`config.mk`:
```
export PLATFORM = asap7
export DESIGN_NAME = lcd_display_sequencer
export DESIGN_NICKNAME = d
export VERILOG_FILES = /design/src/rtl/lcd_display_sequencer.sv
export SDC_FILE = /design/constraint.sdc
export NUM_CORES = 1
export LEC_CHECK = 0
export ABC_AREA = 0
export BUFFER_PORTS_ARGS = -buffer_cell BUFx2_ASAP7_75t_R
export CAP_MARGIN = 40
export CORE_MARGIN = 1
export CORE_UTILIZATION = 42
export CORNER = TC
export CTS_CLUSTER_DIAMETER = 15
export DETAILED_ROUTE_END_ITERATION = 16
export SLEW_MARGIN = 20
export SYNTH_ARGS = -nofsm -noshare
export SYNTH_HDL_FRONTEND = slang
export SYNTH_SLANG_ARGS = --single-unit
```
`constraint.sdc`:
```
# times in ps, capacitances in fF
create_clock -name i_clk -period 650 [get_ports i_clk]
set_clock_uncertainty 15 [all_clocks]
set_input_delay 32.5 -clock i_clk [delete_from_list [all_inputs] [get_ports i_clk]]
set_output_delay 32.5 -clock i_clk [all_outputs]
set_load 2 [all_outputs]
```
`src/rtl/lcd_display_sequencer.sv`:
```
// Drives the LCD source-mux select, captures the settled value and streams
// it to the character writer as "L:XXXXXXXX" on a periodic refresh.
module lcd_display_sequencer #(
    parameter int unsigned REFRESH_CYCLES = 50000000,
    parameter int unsigned SETTLE_CYCLES  = 2
) (
    input  logic        i_clk,
    input  logic        i_reset,
    input  logic        i_auto_mode,
    input  logic [1:0]  i_manual_sel,
    input  logic        i_refresh_req,
    input  logic [31:0] i_mux_data,
    output logic [1:0]  o_sel,
    output logic        o_char_valid,
    output logic [7:0]  o_char_data,
    output logic [3:0]  o_char_pos,
    input  logic        i_char_ready,
    output logic        o_busy,
    output logic        o_frame_done
);

    localparam int unsigned TW = $clog2(REFRESH_CYCLES);
    localparam logic [TW-1:0] TIMER_LAST = TW'(REFRESH_CYCLES - 1);
    localparam logic [3:0] SETTLE_LAST = 4'(SETTLE_CYCLES - 1);
    localparam logic [3:0] POS_LAST = 4'd9;

    typedef enum logic [2:0] {
        S_IDLE,
        S_SETTLE,
        S_CAPTURE,
        S_SEND,
        S_DONE
    } state_t;

    state_t r_state;
    state_t w_state_next;

    logic [TW-1:0]  r_timer;
    logic           r_pending;
    logic           r_first;
    logic [3:0]     r_settle;
    logic [31:0]    r_hold;
    logic [1:0]     r_sel;
    logic           r_valid;
    logic [3:0]     r_pos;

    logic           w_expire;
    logic           w_start;
    logic           w_xfer;
    logic           w_last_xfer;
    logic [1:0]     w_sel_next;
    logic [7:0][3:0] w_nibbles;
    logic [3:0]     w_nib;
    logic [7:0]     w_char;

    assign w_expire    = (r_timer == TIMER_LAST);
    assign w_xfer      = r_valid && i_char_ready;
    assign w_last_xfer = w_xfer && (r_pos == POS_LAST);
    assign w_start     = (r_state == S_IDLE) &&
                         (r_first || w_expire || r_pending || i_refresh_req);

    always_comb begin
        w_state_next = r_state;
        w_sel_next   = r_sel;
        o_busy       = 1'b0;
        o_frame_done = 1'b0;
        unique case (r_state)
            S_IDLE: begin
                if (w_start) begin
                    w_state_next = S_SETTLE;
                    if (r_first)
                        w_sel_next = 2'b00;
                    else if (i_auto_mode)
                        w_sel_next = r_sel + 2'd1;
                    else
                        w_sel_next = i_manual_sel;
                end
            end
            S_SETTLE: begin
                o_busy = 1'b1;
                if (r_settle == SETTLE_LAST)
                    w_state_next = S_CAPTURE;
            end
            S_CAPTURE: begin
                o_busy       = 1'b1;
                w_state_next = S_SEND;
            end
            S_SEND: begin
                o_busy = 1'b1;
                if (w_last_xfer)
                    w_state_next = S_DONE;
            end
            S_DONE: begin
                o_frame_done = 1'b1;
                w_state_next = S_IDLE;
            end
            default: w_state_next = S_IDLE;
        endcase
    end

    always_ff @(posedge i_clk) begin
        if (i_reset)
            r_state <= S_IDLE;
        else
            r_state <= w_state_next;
    end

    always_ff @(posedge i_clk) begin
        if (i_reset) begin
            r_timer   <= '0;
            r_pending <= 1'b0;
            r_first   <= 1'b1;
            r_settle  <= 4'd0;
            r_hold    <= 32'd0;
            r_sel     <= 2'b00;
            r_valid   <= 1'b0;
            r_pos     <= 4'd0;
        end else begin
            r_timer <= (w_start || w_expire) ? '0 : r_timer + TW'(1);
            // Requests arriving outside IDLE are remembered for one extra frame
            if (w_start)
                r_pending <= 1'b0;
            else if ((r_state != S_IDLE) && (w_expire || i_refresh_req))
                r_pending <= 1'b1;
            if (w_start)
                r_first <= 1'b0;
            r_sel    <= w_sel_next;
            r_settle <= (r_state == S_SETTLE) ? r_settle + 4'd1 : 4'd0;
            if (r_state == S_CAPTURE) begin
                r_hold  <= i_mux_data;
                r_pos   <= 4'd0;
                r_valid <= 1'b1;
            end else if (w_xfer) begin
                if (r_pos == POS_LAST)
                    r_valid <= 1'b0;
                else
                    r_pos <= r_pos + 4'd1;
            end
        end
    end

    assign w_nibbles = r_hold;

    always_comb begin
        w_nib  = w_nibbles[3'(POS_LAST - r_pos)];
        w_char = 8'h00;
        unique case (r_pos)
            4'd0: begin
                unique case (r_sel)
                    2'b00: w_char = 8'h52;
                    2'b01: w_char = 8'h44;
                    2'b10: w_char = 8'h49;
                    2'b11: w_char = 8'h41;
                    default: w_char = 8'h00;
                endcase
            end
            4'd1: w_char = 8'h3A;
            default: begin
                if (w_nib < 4'd10)
                    w_char = 8'h30 + {4'h0, w_nib};
                else
                    w_char = 8'h37 + {4'h0, w_nib};
            end
        endcase
    end

    assign o_sel        = r_sel;
    assign o_char_valid = r_valid;
    assign o_char_pos   = r_pos;
    assign o_char_data  = r_valid ? w_char : 8'h00;

endmodule
```
`asap7_excerpts/config.mk`:
```
# Excerpt of asap7/config.mk
# A value set with ?= is a default, which the design's own settings replace.
export DONT_USE_CELLS          = *x1p*_ASAP7* *xp*_ASAP7*
export DONT_USE_CELLS          += SDF* ICG*
export PLACE_DENSITY ?= 0.60
export MIN_ROUTING_LAYER       ?= M2
export MIN_CLK_ROUTING_LAYER   ?= M4
export MAX_ROUTING_LAYER       ?= M7
```
`asap7_excerpts/tech.lef`:
```
# Excerpt of asap7/lef/asap7_tech_1x_201209.lef
LAYER M2
  TYPE ROUTING ;
  DIRECTION HORIZONTAL ;
  WIDTH 0.018 ;
  PITCH 0.045 0.036 ;
END M2
LAYER M3
  TYPE ROUTING ;
  DIRECTION VERTICAL ;
  PITCH 0.036 ;
  WIDTH 0.018 ;
END M3
LAYER M4
  TYPE ROUTING ;
  DIRECTION HORIZONTAL ;
  PITCH 0.048 ;
  WIDTH 0.024 ;
END M4
LAYER M5
  TYPE ROUTING ;
  DIRECTION VERTICAL ;
  PITCH 0.048 ;
  WIDTH 0.024 ;
END M5
LAYER M6
  TYPE ROUTING ;
  DIRECTION HORIZONTAL ;
  PITCH 0.064 ;
  WIDTH 0.032 ;
END M6
LAYER M7
  TYPE ROUTING ;
  DIRECTION VERTICAL ;
  PITCH 0.064 ;
  WIDTH 0.032 ;
  TYPE ROUTING ;
  DIRECTION VERTICAL ;
END M7
# Excerpt of asap7/lef/asap7sc7p5t_28_R_1x_220121a.lef
SITE asap7sc7p5t
  CLASS CORE ;
  SIZE 0.054 BY 0.270 ;
END asap7sc7p5t
```
`asap7_excerpts/setRC.tcl`:
```
# Excerpt of asap7/setRC.tcl
# Resistance in kohm and capacitance in fF, per um of wire. Final timing uses extracted values instead.
set_layer_rc -layer M2 -resistance 4.62311E-02 -capacitance 1.84542E-01
set_layer_rc -layer M3 -resistance 3.63251E-02 -capacitance 1.53955E-01
set_layer_rc -layer M4 -resistance 2.03083E-02 -capacitance 1.89434E-01
set_layer_rc -layer M5 -resistance 1.93005E-02 -capacitance 1.71593E-01
set_layer_rc -layer M6 -resistance 1.18619E-02 -capacitance 1.76146E-01
set_layer_rc -layer M7 -resistance 1.25311E-02 -capacitance 1.47030E-01
set_wire_rc -signal -resistance 3.23151E-02 -capacitance 1.73323E-01
set_wire_rc -clock -resistance 5.13971E-02 -capacitance 1.44549E-01
```
`asap7_excerpts/cells.lib`:
```
/* Parts of the Liberty data used for synthesis and timing (excerpt, values as in the source). It
   holds, for a selection of cell families, the type with the most instances after synthesis (run
   1). It also covers part of the worst setup path after synthesis (run 1). Some of that path's arcs
   have their delay table, with only the index points near the path's slews and loads. All files
   have the units and conditions of the first. Other cells, attributes and tables are omitted. */
/* asap7/lib/NLDM/asap7sc7p5t_INVBUF_RVT_TT_nldm_220122.lib.gz */
library (asap7sc7p5t_INVBUF_RVT_TT_nldm_211120) {
  delay_model : table_lookup;
  capacitive_load_unit (1,ff);
  leakage_power_unit : "1pW";
  time_unit : "1ps";
  voltage_unit : "1V";
  input_threshold_pct_fall : 50;
  input_threshold_pct_rise : 50;
  nom_temperature : 25;
  nom_voltage : 0.7;
  output_threshold_pct_fall : 50;
  output_threshold_pct_rise : 50;
  slew_lower_threshold_pct_fall : 10;
  slew_lower_threshold_pct_rise : 10;
  slew_upper_threshold_pct_fall : 90;
  slew_upper_threshold_pct_rise : 90;
  operating_conditions (PVT_0P7V_25C) {
    process : 1;
    temperature : 25;
    voltage : 0.7;
  }
  lu_table_template (delay_template_7x7_x1) {
    variable_1 : input_net_transition;
    variable_2 : total_output_net_capacitance;
  }
  cell (BUFx6f_ASAP7_75t_R) {
    area : 0.1458;
    pin (Y) {
      direction : output;
      function : "A";
      timing () {
        related_pin : "A";
        timing_sense : positive_unate;
        timing_type : combinational;
        cell_fall (delay_template_7x7_x1) {
          index_1 ("10, 20");
          index_2 ("5.76, 11.52, 23.04");
          values ( \
            "19.9362, 23.7036, 30.4251", \
            "23.4789, 27.2467, 33.9522" \
          );
        }
      }
    }
    pin (A) {
      direction : input;
      capacitance : 1.20287;
    }
  }
}
/* asap7/lib/NLDM/asap7sc7p5t_OA_RVT_TT_nldm_211120.lib.gz */
library (asap7sc7p5t_OA_RVT_TT_nldm_211120) {
  lu_table_template (delay_template_7x7_x1) {
    variable_1 : input_net_transition;
    variable_2 : total_output_net_capacitance;
  }
  cell (OA211x2_ASAP7_75t_R) {
    area : 0.11664;
    leakage_power () {
      value : 158.446;
    }
    pin (Y) {
      direction : output;
      function : "(A1 * B * C) + (A2 * B * C)";
    }
    pin (A1) {
      direction : input;
      capacitance : 0.488092;
    }
    pin (A2) {
      direction : input;
      capacitance : 0.516908;
    }
    pin (B) {
      direction : input;
      capacitance : 0.393812;
    }
    pin (C) {
      direction : input;
      capacitance : 0.404454;
    }
  }
  cell (OAI21x1_ASAP7_75t_R) {
    area : 0.11664;
    pin (Y) {
      direction : output;
      function : "(!A1 * !A2) + (!B)";
      timing () {
        related_pin : "A2";
        timing_sense : negative_unate;
        timing_type : combinational;
        cell_rise (delay_template_7x7_x1) {
          index_1 ("20, 40, 80");
          index_2 ("0.72, 1.44");
          values ( \
            "14.1583, 17.2087", \
            "17.7709, 21.4119", \
            "22.9054, 27.3503" \
          );
        }
      }
    }
    pin (A1) {
      direction : input;
      capacitance : 1.1124;
    }
    pin (A2) {
      direction : input;
      capacitance : 0.952497;
    }
    pin (B) {
      direction : input;
      capacitance : 1.25069;
    }
  }
}
/* asap7/lib/NLDM/asap7sc7p5t_SEQ_RVT_TT_nldm_220123.lib */
library (asap7sc7p5t_SEQ_RVT_TT_nldm_220123) {
  lu_table_template (delay_template_7x7) {
    variable_1 : input_net_transition;
    variable_2 : total_output_net_capacitance;
  }
  cell (DFFHQNx1_ASAP7_75t_R) {
    area : 0.2916;
    leakage_power () {
      value : 229.737;
    }
    pin (QN) {
      direction : output;
      function : "IQN";
      timing () {
        related_pin : "CLK";
        timing_sense : non_unate;
        timing_type : rising_edge;
        cell_fall (delay_template_7x7) {
          index_1 ("5, 10");
          index_2 ("1.44, 2.88, 5.76");
          values ( \
            "50.6291, 58.9449, 71.3712", \
            "52.3665, 60.6831, 73.1098" \
          );
        }
      }
    }
    pin (CLK) {
      direction : input;
      capacitance : 0.474736;
    }
    pin (D) {
      direction : input;
      capacitance : 0.558822;
    }
    ff (IQN,IQNN) {
      clocked_on : "CLK";
      next_state : "!D";
    }
  }
}
/* asap7/lib/NLDM/asap7sc7p5t_SIMPLE_RVT_TT_nldm_211120.lib.gz */
library (asap7sc7p5t_SIMPLE_RVT_TT_nldm_211120) {
  lu_table_template (delay_template_7x7_x1) {
    variable_1 : input_net_transition;
    variable_2 : total_output_net_capacitance;
  }
  cell (AND3x2_ASAP7_75t_R) {
    area : 0.10206;
    pin (Y) {
      direction : output;
      function : "(A * B * C)";
      timing () {
        related_pin : "C";
        timing_sense : positive_unate;
        timing_type : combinational;
        cell_rise (delay_template_7x7_x1) {
          index_1 ("10, 20");
          index_2 ("1.44, 2.88, 5.76");
          values ( \
            "29.4697, 33.7003, 40.7189", \
            "31.2282, 35.4503, 42.4822" \
          );
        }
      }
    }
    pin (A) {
      direction : input;
      capacitance : 0.590458;
    }
    pin (B) {
      direction : input;
      capacitance : 0.550805;
    }
    pin (C) {
      direction : input;
      capacitance : 0.584114;
    }
  }
  cell (NAND2x1_ASAP7_75t_R) {
    area : 0.08748;
    leakage_power () {
      value : 91.2355;
    }
    pin (Y) {
      direction : output;
      function : "(!A) + (!B)";
    }
    pin (A) {
      direction : input;
      capacitance : 0.990183;
    }
    pin (B) {
      direction : input;
      capacitance : 0.990331;
    }
  }
  cell (OR3x1_ASAP7_75t_R) {
    area : 0.08748;
    pin (Y) {
      direction : output;
      function : "(A) + (B) + (C)";
      timing () {
        related_pin : "A";
        timing_sense : positive_unate;
        timing_type : combinational;
        cell_fall (delay_template_7x7_x1) {
          index_1 ("10, 20");
          index_2 ("0.72, 1.44");
          values ( \
            "26.7856, 30.3813", \
            "29.6559, 33.2429" \
          );
        }
      }
      timing () {
        related_pin : "C";
        timing_sense : positive_unate;
        timing_type : combinational;
        cell_fall (delay_template_7x7_x1) {
          index_1 ("5, 10, 20, 40");
          index_2 ("1.44, 2.88, 5.76");
          values ( \
            "31.5357, 37.4773, 47.77", \
            "32.6708, 38.621, 48.8835", \
            "34.7543, 40.6799, 50.9759", \
            "38.4776, 44.4442, 54.7112" \
          );
        }
      }
    }
    pin (A) {
      direction : input;
      capacitance : 0.591509;
    }
    pin (B) {
      direction : input;
      capacitance : 0.553062;
    }
    pin (C) {
      direction : input;
      capacitance : 0.553348;
    }
  }
  cell (OR5x1_ASAP7_75t_R) {
    area : 0.11664;
    pin (Y) {
      direction : output;
      function : "(A) + (B) + (C) + (D) + (E)";
      timing () {
        related_pin : "A";
        timing_sense : positive_unate;
        timing_type : combinational;
        cell_fall (delay_template_7x7_x1) {
          index_1 ("20, 40, 80");
          index_2 ("0.72, 1.44");
          values ( \
            "39.6662, 44.2094", \
            "45.0645, 49.4377", \
            "54.0777, 58.7202" \
          );
        }
      }
    }
    pin (A) {
      direction : input;
      capacitance : 0.516661;
    }
    pin (B) {
      direction : input;
      capacitance : 0.469667;
    }
    pin (C) {
      direction : input;
      capacitance : 0.468006;
    }
    pin (D) {
      direction : input;
      capacitance : 0.468636;
    }
    pin (E) {
      direction : input;
      capacitance : 0.505944;
    }
  }
}
```
# --- Word level (Yosys, flattened, before mapping) ---
# Cells that the tools add are included.
word_totals:
  register_bits: 74
  inputBits: 39
  output_inout_bits: 17
  wordCells: 75
op_classes:
  add_sub_neg: 7
  order_cmp: 2
  eq_ne: 14
  muxes: 17
  bitwise: 2
  reduce_logical: 24
ops:
  columns: ["op", "n"]
  rows:
  - ["case mux 8 bit (4 select lines)", 1]
  - ["adder 26 x 1 -> 26 bit (second input constant)", 1]
  - ["equality test 26 bit (second input constant)", 1]
  - ["case mux 8 bit (2 select lines)", 1]
  - ["adder 6 x 4 -> 7 bit (first input constant)", 2]
  - ["binary-select mux 4 bit (select 3 bit)", 1]
  - ["case mux 3 bit (4 select lines)", 1]
  - ["2-to-1 mux 3 bit", 3]
  - ["adder 4 x 1 -> 4 bit (second input constant)", 2]
  - ["equality test 4 x 1 -> 1 bit (second input constant)", 2]
  - ["2-to-1 mux 8 bit", 1]
  - ["OR reduction 2 bit", 4]
  - ["2-to-1 mux 7 bit", 1]
  - ["equality test 3 x 2 -> 1 bit (second input constant)", 2]
  - ["inequality test 2 bit (second input constant)", 3]
  - ["AND reduction 2 bit", 3]
  - ["logical OR 1 bit", 5]
  - ["2-to-1 mux 1 bit", 5]
  - ["equality test 2 bit (second input constant)", 2]
  - ["equality test 4 bit (second input constant)", 1]
  - ["logical AND 1 bit", 4]
  - ["logical NOT 4 bit", 1]
  - ["less-than comparator 3 x 4 -> 1 bit (second input constant)", 1]
  - ["less-than comparator 4 bit (second input constant)", 1]
  - ["other kinds (14)", 17]

# --- Logic depth before layout (Yosys ltp) ---
# Gate-level depths: netlist (run 1).
logic_depth:
  depth_word: 7
  mapped_depth: 8
  ltp_nobuf: 6

# --- Worst setup path before layout (run 1) ---
# No wires, ideal clock.
synth_path:
  kind: "register to register"
  from: "reg r_timer[0]"
  to: "reg r_timer[20]"
  setup_time_ps: 20.2
  t_arrival_ps: 307.3
  required_time_ps: 614.8
  slack_ps: 307.6
  stages_incl_launch_ff: 9
  path_buffers: 2
  synth_period_minus_slack_ps: 342.4
  path_cell_list: "DFFHQNx1 OR5x1 BUFx6f OR3x1 BUFx6f OR3x1 OR3x1 OAI21x1 AND3x2"
synth_via:
  elab_chain_cells: 7
  elab_cells_between_ends: 8
  classes_between: "1 x add/sub; 1 x eq/ne; 6 x reduce/logical"
synth_lines:
  columns: ["element", "line", "rtl"]
  rows:
  - ["from (decl)", "38", "logic [TW-1:0] r_timer;"]
  - ["from (signal assigned)", "119", "r_timer <= (w_start || w_expire) ? '0 : r_timer + TW'(1);"]
  - ["branches (longest 7 deep; another with adder 26 x 1 -> 26 bit)", null, null]
# Several ways; the timed one is not identified.
# A chain may end at the register's enable or synchronous reset.

# --- Worst setup path in the final report (run 1) ---
layout_path:
  from: "reg r_pos[0] (netlist: o_char_pos[0])"
  to: "out o_char_data[6]"
layout_via:
  elab_chain_cells: 7
  elab_cells_between_ends: 11
  classes_between: "3 x add/sub; 1 x order compare; 1 x eq/ne; 5 x mux; 1 x reduce/logical"
layout_lines:
  columns: ["element", "line", "rtl"]
  rows:
  - ["from (decl)", "45", "logic [3:0] r_pos;"]
  - ["from (signal assigned)", "137", "r_pos <= r_pos + 4'd1;"]
  - ["subtractor 1 x 3 -> 3 bit", "145", "w_nib = w_nibbles[3'(POS_LAST - r_pos)];"]
  - ["binary-select mux 4 bit (select 3 bit)", "145", null]
  - ["2-to-1 mux 4 bit (implied by the code)", "145", null]
  - ["adder 6 x 4 -> 7 bit (tied with other cells)", "162", "w_char = 8'h37 + {4'h0, w_nib};"]
  - ["2-to-1 mux 7 bit", "159", "if (w_nib < 4'd10)"]
  - ["case mux 8 bit (2 select lines) *", "147", "unique case (r_pos)"]
  - ["2-to-1 mux 8 bit *", "170", "assign o_char_data = r_valid ? w_char : 8'h00;"]
  - ["to (decl)", "15", "output logic [7:0] o_char_data,"]
# Mark *: on every way between the ends. The rest lies on a longest branch, timed or not. The select of a mux whose other input is x is not followed.

# --- Cells and area after synthesis (run 1), for the excerpt's cell types ---
synth_cell_usage:
  columns: ["cell_type", "n", "total_area_um2"]
  rows:
  - ["DFFHQNx1", 74, 21.578]
  - ["NAND2x1", 61, 5.336]
  - ["OA211x2", 43, 5.016]
  - ["OR3x1", 23, 2.012]
  - ["OAI21x1", 11, 1.283]
  - ["BUFx6f", 2, 0.292]
  - ["OR5x1", 2, 0.233]
  - ["AND3x2", 1, 0.102]
  - ["other types (25)", 188, 17.132]
  - ["total", 405, 52.984]

# --- Cell delays on the worst setup path before layout (run 1) ---
# No wires, ideal clock.
synth_path_start:
  kind: "register to register"
  launch_clk_at_ps: 0.0
synth_arcs:
  columns: ["cell_type", "pins", "edges", "input_transition_ps", "load_fF", "arc_delay_ps", "t_out_ps"]
  rows:
  - ["DFFHQNx1", "CLK to QN", "rise to fall", 0.0, 3.59, 60.3, 60.3]
  - ["OR5x1", "A to Y", "fall to fall", 39.5, 1.20, 47.9, 108.1]
  - ["BUFx6f", "A to Y", "fall to fall", 20.0, 6.62, 24.0, 132.2]
  - ["OR3x1", "A to Y", "fall to fall", 12.3, 1.20, 29.9, 162.0]
  - ["BUFx6f", "A to Y", "fall to fall", 15.4, 6.14, 22.1, 184.1]
  - ["OR3x1", "C to Y", "fall to fall", 11.7, 2.60, 37.8, 222.0]
  - ["OR3x1", "C to Y", "fall to fall", 24.7, 3.01, 42.0, 264.0]
  - ["OAI21x1", "A2 to Y", "fall to rise", 27.3, 0.58, 14.9, 278.8]
  - ["AND3x2", "C to Y", "rise to rise", 18.7, 0.56, 28.4, 307.3]
synth_capture:
  t_arrival_ps: 307.3
  required_time_ps: 614.8
  slack_ps: 307.6

==> results of run 1 <==
==> per-layer routing <==
layer / GRT usage (%) / up-vias / share of wire (%)
M2: 17.87 / 2091 / 46
M5: 3.124 / 0 / 4.6
M6: 0 / 0 / 0
M1: - / 1614 / -
M3: 11.73 / 158 / 42
M7: 0 / - / 0
M4: 2.271 / 43 / 6.7
==> report_power, final <==
part           internal, uW  switching, uW
sequential              140           4.19
combinational          21.5           15.6
clock                  41.8           45.3
==> worst max path at each step <==
| stage | slack [ps] | end | cells past startpoint |
|---|---|---|---|
| 2_1_floorplan | 308 | r_timer[20] | 8 |
| 3_3_place_gp | 236 | o_char_data[6] | 7 |
| 3_5_place_dp | 229 | o_char_data[6] | 7 |
| 4_1_cts | 158 | o_char_data[6] | 7 |
| 5_1_grt | 136 | o_char_data[6] | 7 |
| 6_report | 162 | o_char_data[6] | 7 |
==> flip-flops by register name, indices dropped and copies added (netlist names) <==
| register | flops |
|---|---|
| o_char_pos | 4 |
| o_char_valid | 1 |
| o_sel | 2 |
| r_first | 1 |
| r_hold | 32 |
| r_pending | 1 |
| r_settle | 4 |
| r_state | 3 |
| r_timer | 26 |
==> worst max-delay path, cell delays in order (launching register included) <==
cell	delay (ps)
DFFHQNx1	104
INVx1	81
AND2x2	34
AOI211x1	15
OR3x1	52
OA211x2	42
OA21x2	25
BUFx2	21
==> synthesized netlist by cell type, types with 3 or more instances <==
| library cell | instances | share of area, % |
|---|---|---|
| AND2x2 | 28 | 4.6 |
| AND5x1 | 3 | 0.66 |
| INVx1 | 26 | 2.1 |
| OR4x1 | 5 | 0.96 |
| BUFx2 | 21 | 2.9 |
| OA22x2 | 4 | 1.1 |
| OA21x2 | 9 | 1.7 |
| NOR2x1 | 9 | 1.5 |
| OR3x1 | 23 | 3.8 |
| AND4x1 | 4 | 0.77 |
| OAI21x1 | 11 | 2.4 |
| AOI21x1 | 4 | 0.88 |
| NAND2x1 | 61 | 10 |
| DFFHQNx1 | 74 | 41 |
| AOI211x1 | 4 | 1.3 |
| AND3x1 | 29 | 4.8 |
| XOR2x2 | 5 | 1.5 |
| AO21x1 | 15 | 2.5 |
| OA211x2 | 43 | 9.5 |
| OR2x2 | 9 | 1.5 |
==> area by class of cell <==
cell class | count | area [sq um] | share of cell area (%)
flip-flops and latches | 74 | 21.58 | 33.59
clock buffers | 14 | 1.545 | 2.406
repair buffers | 120 | 9.156 | 14.25
tie cells | 1 | 0.04374 | 0.06809
clock inverters | 1 | 0.07290 | 0.1135
well taps | 82 | 2.391 | 3.722
multi-input cells | 280 | 28.31 | 44.08
inverters | 26 | 1.137 | 1.770
==> repair_timing <==
action	in CTS	in global routing
setup endpoints to repair	0	0
hold endpoints to repair	36	16
hold buffers	46	16
setup buffers	0	0
==> metrics by stage <==
| step | total power, uW | cell area, sq um | util, % | std cells | hold WS [ps] |
|---|---|---|---|---|---|
| 2_1_floorplan | 173.1 | 52.98 | - | 405 | 12.21 |
| 3_3_place_gp | 179.8 | 57.49 | 46.46 | 518 | 40.07 |
| 3_5_place_dp | 180.8 | 57.78 | 46.69 | 520 | 39.98 |
| 4_1_cts | 268.3 | 62.75 | 50.71 | 581 | 0.01006 |
| 5_1_grt | 275.9 | 64.24 | 51.91 | 598 | 0.1044 |
| 6_report | 268.7 | 64.24 | 51.91 | 598 | 2.831 |
==> cells by family (layout without fill, tap and decap cells) <==
| logic type | after synthesis | in the layout | synth area share [%] |
|---|---|---|---|
| xor+xnor | 9 | 9 | 2.779 |
| other cells | 1 | 1 | 0.08255 |
| simple gates | 178 | 178 | 30.32 |
| buf+inv | 50 | 161 | 5.751 |
| flops | 74 | 74 | 40.73 |
| compound gates | 93 | 93 | 20.34 |
==> implementation parameters, run 1 <==
Parameter                              Value

Run status
  Outcome    complete, no violations

Clocking
  Number of buffers on the longest clock path    2
  Cells resized by post-CTS repair    0
  Skew-Pair Late Insertion Delay    63 ps
  Deepest level of the CTS H-tree    3
  Clock Root Buffer    BUFx4
  Sink Count    74
  Num CTS Buffers    9
  TritonCTS clock tree    done
  Clk slew on worst S/H paths    22 ps

Global route
  Pin count of the biggest net entering global routing    63
  Vias in the first global route    3571
  Total overflow reported by the global router    0
  First-pass GRT wire length    1634 um
  Aggregate global-route resource usage    7.042%

Placement
  Place WS    229.1 ps
  Number of port buffers    54
  Final weighted congestion in routability-driven placement    0.5220
  Detail Placement HPWL    703.7 um

Worst setup path
  Kind of end point of the critical path    primary output
  CP startpoint kind    register
  Capture point of the worst reg-to-reg path    r_timer[20]
  CP Data Required Time    603 ps
  Worst path arrival time    441 ps
  Origin of the worst setup path    o_char_pos[0]
  Crit Reg-Reg Startpoint    r_timer[0]
  R2R depth    6
  Slack of the worst reg-to-reg path    274 ps
  Worst-path fanout max    19
  Startpoint-to-endpoint class of the critical path    register to primary output

Finish
  Fill cell instance count of the final layout    636
  Commonest non-fill, non-tap cells in the layout    BUFx2, DFFHQNx1, NAND2x1, OA211x2, AND3x1
  Fraction of final layout cells with drive strength greater than 1    46.32%
  Number of antenna repair diodes    0
  Most common library cell in the layout ignoring fill and taps    BUFx2
  Total Nets Final    551
  Area growth, synth to finish    21.24%

Timing
  Final setup violating endpoints    0
  Slack of the critical path    161.7 ps
  Endpoints failing hold    0
  RSZ-0062 raised after global routing    no
  Min Tclk post-route    488.3 ps
  Setup TNS    0 ps
  Final worst path period share    75.12%
  Transition time at the pin with the least slew margin    221.5 ps
  Headroom to the max-slew limit    30.77%
  Final Slew Violations    0
  Fmax    2048 MHz

Route
  Wirelength per Cell    1.712 um
  Number of vias after detailed routing    3906
  DR WL M4    69 um
  Via density    6.532
  Number of search-and-repair iterations in the first detailed-routing pass    4
  Aggregate routed wire length    1024 um
  M2 layer wirelength in the final routing    475 um
  Post-DRT Antenna Nets    0
  M3 wire len    432 um
  Number of remaining DRC errors    0
  Iter 0 DRT Violations    98

Floorplanning
  Total die area    175.1 sq um
  Core area    123.7 sq um
  Initial Utilization    42.82%
  Die width    13.23 um
  Boundary pin count    56
  Die Height    13.23 um
  Rows    41

Synthesis
  Post-synthesis instance total    405
  Synthesized area per cell    0.1308 sq um
  Top FF cell, synth    DFFHQNx1
  Post-Synthesis Cell Area    52.98 sq um
  Synthesized net count    444
  Register bit count reported by yosys    74
  Synth Warn #    1
  Async set or reset register ratio after synthesis    0%
  Count of different cell masters after synthesis    33
  Register area share after synthesis    40.73%

Job
  Maximum Capacitance Violations    0

Hold path
  End point of the most critical hold path    r_hold[6]
  Launch point of the worst hold path    i_mux_data[6]
  Classification of the worst-slack hold path    input pin to register
  Number of cells on the worst hold path    3

Power
  Static Leakage    0.06066 uW
  Pwr Density    4182 nW/um^2
  Peak supply drop    1740 uV
Note: power is estimated with default switching activity, not from simulation.
==> run 2: changes to the inputs <==
PLACE_DENSITY = 0.65   (was default)
clock period = 440 ps   (was 650 ps; I/O delays follow)
==> implementation parameters, run 2 (synthesis results as in run 1) <==
Parameter                              Value

Placement
  Final weighted congestion in routability-driven placement    0.5099 (was 0.5220)
  Detail Placement HPWL    694 um (was 703.7 um)
  Number of port buffers    54 (unchanged)
  Cell count after placement    522 (was 520)

Clocking
  Clk slew on worst S/H paths    22 ps (about the same)
  Number of buffers on the longest clock path    2 (unchanged)
  Clock Root Buffer    BUFx4 (unchanged)
  Number of buffers inserted to repair setup after CTS    0 (unchanged)
  TritonCTS clock tree    done (unchanged)
  Skew-Pair Late Insertion Delay    63 ps (about the same)
  Num CTS Buffers    9 (unchanged)
  Sink Count    74 (unchanged)
  Deepest level of the CTS H-tree    3 (unchanged)

Timing
  Fmax    2390 MHz
  Min Tclk post-route    418.3 ps
  Transition time at the pin with the least slew margin    165.5 ps (was 221.5 ps)
  Setup TNS    0 ps (unchanged)
  Final worst path period share    95.08%
  Final setup violating endpoints    0 (unchanged)
  RSZ-0062 raised after global routing    no (unchanged)
  Headroom to the max-slew limit    48.27% (was 30.77%)
  Endpoints failing hold    0 (unchanged)
  Final Slew Violations    0 (unchanged)

Worst setup path
  R2R depth    7 (was 6)
  Slack of the worst reg-to-reg path    89 ps (was 274 ps)
  CP startpoint kind    register (unchanged)
  Startpoint-to-endpoint class of the critical path    register to primary output (unchanged)
  CP Data Required Time    403 ps (was 603 ps)
  Crit Reg-Reg Startpoint    r_timer[0] (unchanged)
  Capture point of the worst reg-to-reg path    r_timer[23] (was r_timer[20])
  Worst-path fanout max    13 (was 19)
  Worst path arrival time    381 ps (was 441 ps)
  Kind of end point of the critical path    primary output (unchanged)

Hold path
  Number of cells on the worst hold path    4 (was 3)
  End point of the most critical hold path    o_char_pos[0] (was r_hold[6])
  Launch point of the worst hold path    i_char_ready (was i_mux_data[6])
  Classification of the worst-slack hold path    input pin to register (unchanged)

Finish
  Total Nets Final    562 (was 551)
  Most flops, register    r_hold (unchanged)
  Largest registers ranked by flip-flop count    r_hold x32, r_timer x26 (unchanged)
  Most common library cell in the layout ignoring fill and taps    BUFx2 (unchanged)
  Commonest non-fill, non-tap cells in the layout    BUFx2, DFFHQNx1, NAND2x1, OA211x2, AND3x1 (unchanged)
  Area growth, synth to finish    22.10% (was 21.24%)
  Fraction of final layout cells with drive strength greater than 1    47.73% (was 46.32%)
  Final Non-Filler Cells    610 (was 598)
  Number of antenna repair diodes    0 (unchanged)
  Flip-flop count of the largest register, all copies and words added    32 (unchanged)

Route
  Number of vias after detailed routing    3925 (was 3906)
  Aggregate routed wire length    1000 um (was 1024 um)
  Post-DRT Antenna Nets    0 (unchanged)
  Number of remaining DRC errors    0 (unchanged)
  Number of search-and-repair iterations in the first detailed-routing pass    2 (was 4)
  M2 layer wirelength in the final routing    439 um (was 475 um)
  Iter 0 DRT Violations    77 (was 98)
  Via density    6.434 (was 6.532)
  M3 wire len    453 um (was 432 um)
  DR WL M4    66 um (was 69 um)
  Wirelength per Cell    1.639 um (was 1.712 um)

Power
  Pwr Density    5990 nW/um^2 (was 4182 nW/um^2)
  Static Leakage    0.06064 uW (was 0.06066 uW)
  Peak supply drop    2458 uV (was 1740 uV)
  Design Power    387.5 uW (was 268.7 uW)

Global route
  Total overflow reported by the global router    0 (unchanged)
  Vias in the first global route    3612 (was 3571)
  First-pass GRT wire length    1634 um (unchanged)
  Aggregate global-route resource usage    7.102% (was 7.042%)
  Pin count of the biggest net entering global routing    67 (was 63)

Floorplanning
  Core area    123.7 sq um (unchanged)
  Initial Utilization    42.82% (unchanged)
  Die width    13.23 um (unchanged)
  Total die area    175.1 sq um (unchanged)
  Rows    41 (unchanged)
  Boundary pin count    56 (unchanged)
  Die Height    13.23 um (unchanged)

Run status
  Outcome    complete, no violations (unchanged)

Job
  Maximum Capacitance Violations    0 (unchanged)
==> run 2: changes by cell type in the layout (fill, tap and decap cells not counted), sizes merged <==
cell | before | now
BUF | 134 | 145
INV | 27 | 28
==> run 2: layer usage <==
layer / vias to the layer above / GRT usage, %
M1: 1637 / -
M2: 2082 / 17.26
M3: 160 / 12.49
M4: 44 / 2.451
M5: 2 / 2.960
M6: 0 / 0
M7: - / 0
==> run 2: final cells by class <==
class                   instances  area [sq um]
multi-input cells             280         28.31
flip-flops and latches         74         21.59
clock inverters                 2        0.1458
fillers                       655         59.05
tie cells                       1       0.04374
repair buffers                131         9.739
inverters                      26         1.137
well taps                      82         2.391
clock buffers                  14         1.327
==> run 2: timing repair <==
action                                 CTS  global route
hold buffers                            70             2
endpoints found under the hold margin   39             2
resized for setup                        0             1
setup endpoints to repair                0             1
==> run 2: metrics by stage <==
step	cell area, sq um	hold slack [ps]	setup WS [ps]	utilization (%)
final	64.69	4.570	21.66	52.28
after CTS	64.53	1.204	15.60	52.15
after floorplan	52.98	1.709	97.55	-
after global routing	64.69	1.026	5.012	52.28
after detailed placement	57.96	27.52	86.88	46.84
after global placement	57.96	27.22	90.31	46.84
==> run 2: report_power, final <==
part	leakage [uW]	internal [uW]	switching [uW]	total, uW
Clock	0.00164	51.5	67.3	119
Combinational	0.0427	32.2	23.6	55.9
Sequential	0.0163	207	5.69	213
Total	0.0606	291	96.6	388
==> run 2: how the worst max path moves through the flow <==
stage	end	slack, ps	start	cells after the start
global placement	o_char_data[6]	90	o_char_pos[1]	7
finish	o_char_data[6]	22	o_char_pos[2]	7
floorplan	r_timer[20]	98	r_timer[0]	8
global route	o_char_data[6]	5	o_char_pos[2]	7
detailed placement	o_char_data[6]	87	o_char_pos[1]	7
CTS	o_char_data[6]	16	o_char_pos[1]	7
==> run 2: worst max-delay path: stages (launching register included) <==
cell	delay, ps
DFFHQNx1	99
INVx1	33
NAND2x1	29
OAI22x1	23
OR3x1	45
OA211x2	41
OA21x2	25
BUFx2	21
